File: src/rtl/count_enable_gen_if.sv
// Handshake bundle between the count-enable source and whoever drives the button/mode controls.
// The slave side is the enable generator; the master side supplies Btn/Mode/Pause.
interface count_enable_gen_if;
    logic Btn;
    logic Mode;
    logic Pause;
    logic En;
    logic Pressed;

    modport master (output Btn, output Mode, output Pause, input En, input Pressed);
    modport slave  (input Btn, input Mode, input Pause, output En, output Pressed);
endinterface

File: src/rtl/count_enable_gen.sv
// Count-enable source for the up-counter: one En pulse per debounced button press
// in step mode, or one pulse every TICK_DIV clocks from a prescaler in auto mode.
module count_enable_gen #(
    parameter int DEBOUNCE_CYCLES = 4,
    parameter int TICK_DIV        = 10
) (
    input logic               Clk,
    input logic               Rst,
    count_enable_gen_if.slave bus
);

    localparam int CW = $clog2(DEBOUNCE_CYCLES);
    localparam int DW = $clog2(TICK_DIV);
    localparam logic [CW-1:0] CNT_LAST = CW'(DEBOUNCE_CYCLES - 1);
    localparam logic [DW-1:0] DIV_LAST = DW'(TICK_DIV - 1);

    typedef enum logic [1:0] {IDLE, PRESS_WAIT, HELD, REL_WAIT} state_t;

    state_t        state;
    state_t        next_state;
    logic [CW-1:0] cnt;
    logic [CW-1:0] cnt_next;
    logic [DW-1:0] div;
    logic          s1;
    logic          btn_s;
    logic          step_req;
    logic          en_next;
    logic          pressed_next;
    logic          en_q;
    logic          pressed_q;

    // Btn is asynchronous, so it passes through two flops before anything looks at it
    always_ff @(posedge Clk or posedge Rst) begin
        if (Rst) begin
            s1    <= 1'b0;
            btn_s <= 1'b0;
        end else begin
            s1    <= bus.Btn;
            btn_s <= s1;
        end
    end

    always_ff @(posedge Clk or posedge Rst) begin
        if (Rst) begin
            state     <= IDLE;
            cnt       <= '0;
            en_q      <= 1'b0;
            pressed_q <= 1'b0;
        end else begin
            state     <= next_state;
            cnt       <= cnt_next;
            en_q      <= en_next;
            pressed_q <= pressed_next;
        end
    end

    always_comb begin
        next_state = state;
        cnt_next   = cnt;
        case (state)
            IDLE: begin
                if (btn_s) begin
                    next_state = PRESS_WAIT;
                    cnt_next   = '0;
                end
            end
            PRESS_WAIT: begin
                if (!btn_s) begin
                    next_state = IDLE;
                end else if (cnt == CNT_LAST) begin
                    next_state = HELD;
                end else begin
                    cnt_next = cnt + 1'b1;
                end
            end
            HELD: begin
                if (!btn_s) begin
                    next_state = REL_WAIT;
                    cnt_next   = '0;
                end
            end
            REL_WAIT: begin
                if (btn_s) begin
                    next_state = HELD;
                end else if (cnt == CNT_LAST) begin
                    next_state = IDLE;
                end else begin
                    cnt_next = cnt + 1'b1;
                end
            end
            default: begin
                next_state = IDLE;
                cnt_next   = '0;
            end
        endcase
    end

    // Button requests are simply dropped in auto mode or while paused; nothing is queued
    always_comb begin
        step_req     = (state == PRESS_WAIT) && btn_s && (cnt == CNT_LAST);
        pressed_next = (next_state == HELD) || (next_state == REL_WAIT);
        if (bus.Mode) begin
            en_next = !bus.Pause && (div == DIV_LAST);
        end else begin
            en_next = !bus.Pause && step_req;
        end
    end

    always_ff @(posedge Clk or posedge Rst) begin
        if (Rst) begin
            div <= '0;
        end else if (!bus.Mode) begin
            div <= '0;
        end else if (!bus.Pause) begin
            div <= (div == DIV_LAST) ? '0 : div + 1'b1;
        end
    end

    assign bus.En      = en_q;
    assign bus.Pressed = pressed_q;

endmodule

File: src/flat_wrapper.sv
// flat-port wrapper written by rule: the top's interface ports become plain ports
module count_enable_gen_flat 
#(
    parameter int DEBOUNCE_CYCLES = 4,
    parameter int TICK_DIV        = 10
)
  (Clk, Rst, bus_Btn, bus_Mode, bus_Pause, bus_En, bus_Pressed);
  count_enable_gen_if bus_i ();
  input logic Clk;
  input logic Rst;
  input wire logic [$bits(bus_i.Btn)-1:0] bus_Btn;
  input wire logic [$bits(bus_i.Mode)-1:0] bus_Mode;
  input wire logic [$bits(bus_i.Pause)-1:0] bus_Pause;
  output wire logic [$bits(bus_i.En)-1:0] bus_En;
  output wire logic [$bits(bus_i.Pressed)-1:0] bus_Pressed;
  assign bus_i.Btn = bus_Btn;
  assign bus_i.Mode = bus_Mode;
  assign bus_i.Pause = bus_Pause;
  assign bus_En = bus_i.En;
  assign bus_Pressed = bus_i.Pressed;
  count_enable_gen #(.DEBOUNCE_CYCLES(DEBOUNCE_CYCLES), .TICK_DIV(TICK_DIV)) u_core (.Clk(Clk), .Rst(Rst), .bus(bus_i));
endmodule
File: config.mk
export PLATFORM = ihp-sg13g2
export DESIGN_NAME = count_enable_gen_flat
export DESIGN_NICKNAME = d
export VERILOG_FILES = /design/src/rtl/count_enable_gen_if.sv /design/src/rtl/count_enable_gen.sv /design/src/flat_wrapper.sv
export SDC_FILE = /design/constraint.sdc
export NUM_CORES = 1
export LEC_CHECK = 0
export BUFFER_PORTS_ARGS = -buffer_cell sg13g2_buf_2
export CAP_MARGIN = 20
export CORE_AREA = 20 20 83 86
export CTS_BUF_LIST = sg13g2_buf_8 sg13g2_buf_16
export DETAILED_ROUTE_END_ITERATION = 8
export DIE_AREA = 0 0 103 106
export PLACE_DENSITY = 0.42
export SYNTH_ARGS = -nofsm -noshare
export SYNTH_HDL_FRONTEND = slang
export SYNTH_SLANG_ARGS = --single-unit
File: constraint.sdc
create_clock -name Clk -period 1.1 [get_ports Clk]
set_input_delay 0 -clock Clk [delete_from_list [all_inputs] [get_ports Clk]]
set_output_delay 0 -clock Clk [all_outputs]
set_load 0.005 [all_outputs]
* Word-level counts from Yosys, hierarchy flattened
Index checks and enable logic that the tools add are counted.
** Storage, ports and cells
- Register bits :: 12
- Bits in latches :: 0
- Bits in writable memories :: 0
- ROM bits :: 0
- Bits of input ports :: 5
- Word-level logic and storage cells :: 46
- Memories :: 0
** Operators by class
- $add $sub $neg :: 2
- Multipliers :: 0
- Divide/modulo/power cells :: 0
- $lt $le $gt $ge :: 0
- Equality and inequality tests :: 12
- Shifts and indexed selects :: 0
- Multiplexer cells :: 17
- Bitwise logic cells :: 0
- Reductions and logical operators :: 8
** Operator list (number)
- $mux 2 :: 11
- $pmux 2 s4 :: 2
- $mux 4 :: 3
- $eq 2x2->1 const B :: 5
- $ne 2x2->1 const B :: 3
- $add 4x1->4 const B :: 1
- $eq 4x4->1 const B :: 1
- $logic_and 1x1->1 :: 4
- $ne 2x1->1 const B :: 2
- $reduce_and 4->1 :: 1
- $add 2x1->2 const B :: 1
- $eq 2x1->1 const B :: 1
- $logic_not 2->1 :: 1
- $logic_not 1->1 :: 1
- $logic_or 1x1->1 :: 1
- $mux 1 :: 1

* Depth between registers and ports, before layout
- Depth after elaboration :: 6
- Depth in mapped cells :: 3
- Mapped depth without buffers :: 3

* Least setup slack after synthesis
No wires, ideal clock.
- Path type :: register to register
- Start point :: register u_core.cnt[0]
- End point :: register u_core.en_q, in the netlist u_core.bus.En
- Setup time :: 0.121 ns
- Data arrival time :: 0.566 ns
- Data required time :: 0.979 ns
- Path slack :: 0.413 ns
- Cell stages (with the launch flop) :: 4
- Cell sequence :: dfrbpq_1 > nand3_1 > or4_1 > a21oi_2
** Between the ends
- Longest elaborated chain between the ends :: 4
** RTL lines
- start, declared :: line count_enable_gen.sv:21 : logic [CW-1:0] cnt;
- start signal, assigned :: line count_enable_gen.sv:51 : cnt <= cnt_next;
- $eq 2x2->1 :: line count_enable_gen.sv:100 : step_req = (state == PRESS_WAIT) && btn_s && (cnt == CNT_LAST);
- $logic_and 1x1->1 :: line count_enable_gen.sv:100
- $logic_and 1x1->1 :: line count_enable_gen.sv:105 : en_next = !bus.Pause && step_req;
- $mux 1 :: line count_enable_gen.sv:102 : if (bus.Mode) begin
- via u_core.en_next :: line count_enable_gen.sv:27 : logic en_next;
- end signal, assigned :: line count_enable_gen.sv:52 : en_q <= en_next;
- end, declared :: line count_enable_gen.sv:29 : logic en_q;
The timed path passes the listed nets, and every way through them passes these cells.
A chain may end at the register's enable or synchronous reset.

* Worst setup path in the final report
Ends and elaborated chain as after synthesis.

==> summary.txt <==
Setup path
  – CP Data Arrival Time: 0.75 ns
  – CP Class: flop to flop
  – R2R depth: 3
  – Worst r2r dst: u_core.bus.En$_DFF_PP0_
  – Crit end category: flop
  – Ordered cell list for the critical path: nand3_1, or4_1, a21oi_2
  – Crit-path slowest cell: dfrbpq_1
  – CP Launch Type: flop
  – Crit-path max cell delay: 0.21 ns
  – Crit Reg-Reg Startpoint: u_core.cnt[0]$_DFFE_PP0P_
  – Crit Path Max Fanout: 4
  – Critical Path RT: around 1.1 ns
  – R2r setup slk: 0.35 ns

Worst hold path
  – Worst hold-check path type: primary input to flop
  – Hold depth: 2
  – Hold Path End: u_core.bus.En$_DFF_PP0_
  – Hold_sp: bus_Pause

GRT
  – Vias in the first global route: approximately 330
  – GRT overflow: 0
  – Initial antenna violation count: 0
  – Total track usage: 1.85%
  – First-pass GRT wire length: 2050 µm
  – Largest net degree at the start of global routing: 9

Routing
  – Pre-antenna DRT Iters: 2
  – Via count: between 300 and 400
  – Vias per cell: around 5.8
  – DR WL/cell: 19.8 µm
  – Starting DRT DRC Count: 17
  – Residual DRC: 0
  – WL final: 1250 µm
  – Post-route ant nets: 0

Power
  – VDD IR max: about 3.9 mV
  – Power Density: about 1100 nW/µm²
  – Final Power: 0.00111 W
  – Leak: 174 nW

Logic synthesis
  – YS warnings: 1
  – Simple-Gate Fraction of Synth Area: 21.0%
  – Main combinational cell family by area after synthesis: simple AND/OR/NAND/NOR gates
  – Compound-gate portion of the synthesized area: 11.8%
  – Synthesized area: 889 µm²
  – Xor/xnor share of the synthesized area: around 1.6%
  – Post-Syn Nets: 56
  – Avg Cell Area, Syn: 17.4 µm²
  – Multiplexer area fraction after synthesis: 0%
  – Seq cells post-synth: 11
  – Sequential-to-total area share from yosys stat: 60.6%
  – Netlist cell types: 16
  – Cells after Synth: between 50 and 60

STA
  – Worst slew pin tran: about 0.22 ns
  – Max Transition Viols Final: 0
  – Post-layout min period: 0.747 ns
  – RSZ-0062 raised after global routing: no
  – Clock Skews: 0.00110 ns
  – Setup Total Neg Slack: 0 ns
  – Final period util: 67.9%
  – Final setup fails: 0
  – Fmax: 1340 MHz
  – Pins over their fanout limit: 0
  – Worst slew margin: 91.2%
  – Final hold slack: 0.0160 ns
  – Final Hold Viols: 0

Floorplan
  – Initial core utilization: 23.6%
  – Ports: 7
  – Rows: 16
  – Die boundary width: 103 µm
  – Core Box Area: 3770 µm²
  – Die height: ~110 µm
  – Full die area: between 10000 and 15000 µm²
  – Tap cells: 0

Clock tree
  – Setup repair bufs after CTS: 0
  – H-tree levels: 1
  – Insertion delay to the later sink of the worst-skew pair: 0.13 ns
  – Clk buf depth: 2
  – Inserted Clock Buffers: 3
  – Post-cts resize count: 0
  – CTS clock-pin slew for the worst setup and hold paths: 0.03 ns
  – CTS tree: done
  – Root Buffer: buf_8
  – Cts hold-fix bufs: 1
  – Clock sinks: 11

Placed design
  – Hpwl dp: 948 µm
  – Area after DPL: 951 µm²
  – Port bufs: 6
  – Placer Congestion: 0.473

Final layout
  – # nets final: 69
  – # diodes: 0
  – Layout area overhead: 17.3%
  – Share of layout cells above drive strength 1: between 10% and 20%
  – Post-route cell area: 1040 µm²

Run
  – Max-cap violation count: 0

Status
  – Outcome: completed
routing by layer:
metal | routed length, µm | track usage, % | up-vias
Metal5 | 0 | 0 | -
Metal4 | 6 | 0 | 0
Metal3 | 559 | 2.67 | 2
Metal2 | 680 | 5.10 | 164
Metal1 | - | - | 202
kinds of logic after synthesis:
group	after synthesis
buf+inv	8
xor+xnor	1
flops	11
simple gates	20
compound gates	11
critical path, delay by kind of cell (launching register included):
kind / cells / cell delay (ns)
simple gates: 2 / 0.35
compound gates: 1 / 0.07
flops: 1 / 0.21
layout by cell type, fill, tap and decap left out, types with 2 or more instances in the layout:
cell / synthesis / layout
a21oi_1: 4 / 4
buf_2: 0 / 6
buf_8: 0 / 3
dfrbpq_1: 11 / 11
inv_1: 8 / 9
nand2_1: 4 / 4
nand2b_1: 2 / 2
nor2_1: 2 / 2
nor2b_1: 5 / 5
o21ai_1: 6 / 6
or4_1: 2 / 2
power breakdown:
part           switching (W)  total [W]  internal [W]
logic              0.0000600   0.000116     0.0000559
clock network       0.000101   0.000305      0.000204
registers          0.0000408   0.000685      0.000644
total               0.000202    0.00111      0.000904
cells in the mapped netlist:
library cell  number  area [µm²]
a21oi_2            1        14.5
dfrbpq_1          11         539
nor2_1             2        14.5
nand2_1            4        29.0
a21oi_1            4        36.3
or4_1              2        29.0
nor3_1             1        9.07
o21ai_1            6        54.4
nand3_1            1        9.07
nand3b_1           1        12.7
inv_1              8        43.5
nand4_1            1        10.9
nor2b_1            5        45.4
nand2b_1           2        18.1
xnor2_1            1        14.5
and2_1             1        9.07
state kept, by name (all words and copies together), names as in the netlist:
name                cells
u_core.bus.Pressed      1
u_core.cnt              2
u_core.bus.En           1
u_core.state            1
u_core.btn_s            1
u_core.div              4
u_core.s1               1
worst max-delay path by stage:
stage	startpoint	end	slack, ns	cells after the start
after floorplan	u_core.cnt[0]$_DFFE_PP0P_	u_core.bus.En$_DFF_PP0_	0.41	3
after global placement	u_core.div[3]$_DFFE_PP0P_	u_core.bus.En$_DFF_PP0_	0.38	3
after detailed placement	u_core.cnt[0]$_DFFE_PP0P_	u_core.bus.En$_DFF_PP0_	0.36	3
after CTS	u_core.cnt[0]$_DFFE_PP0P_	u_core.bus.En$_DFF_PP0_	0.36	3
after global routing	u_core.cnt[0]$_DFFE_PP0P_	u_core.bus.En$_DFF_PP0_	0.30	3
final	u_core.cnt[0]$_DFFE_PP0P_	u_core.bus.En$_DFF_PP0_	0.35	3
area by class of cell:
type | count | area (µm²)
fill | 264 | 2730
clock inverter | 1 | 5.44
sequential | 11 | 539
timing repair buffer | 8 | 78.0
inverter | 8 | 43.5
clock buffer | 3 | 70.8
multi-input combinational | 32 | 307
metrics by stage:
stage                     setup slack, ns  util [%]  instances
after global placement              0.378      25.2         58
final                               0.353      27.6         63
after CTS                           0.355      27.6         63
after detailed placement            0.357      25.2         58
after floorplan                     0.413         -         51
after global routing                0.303      27.6         63
No activity file was read; power rests on OpenSTA's default activity.
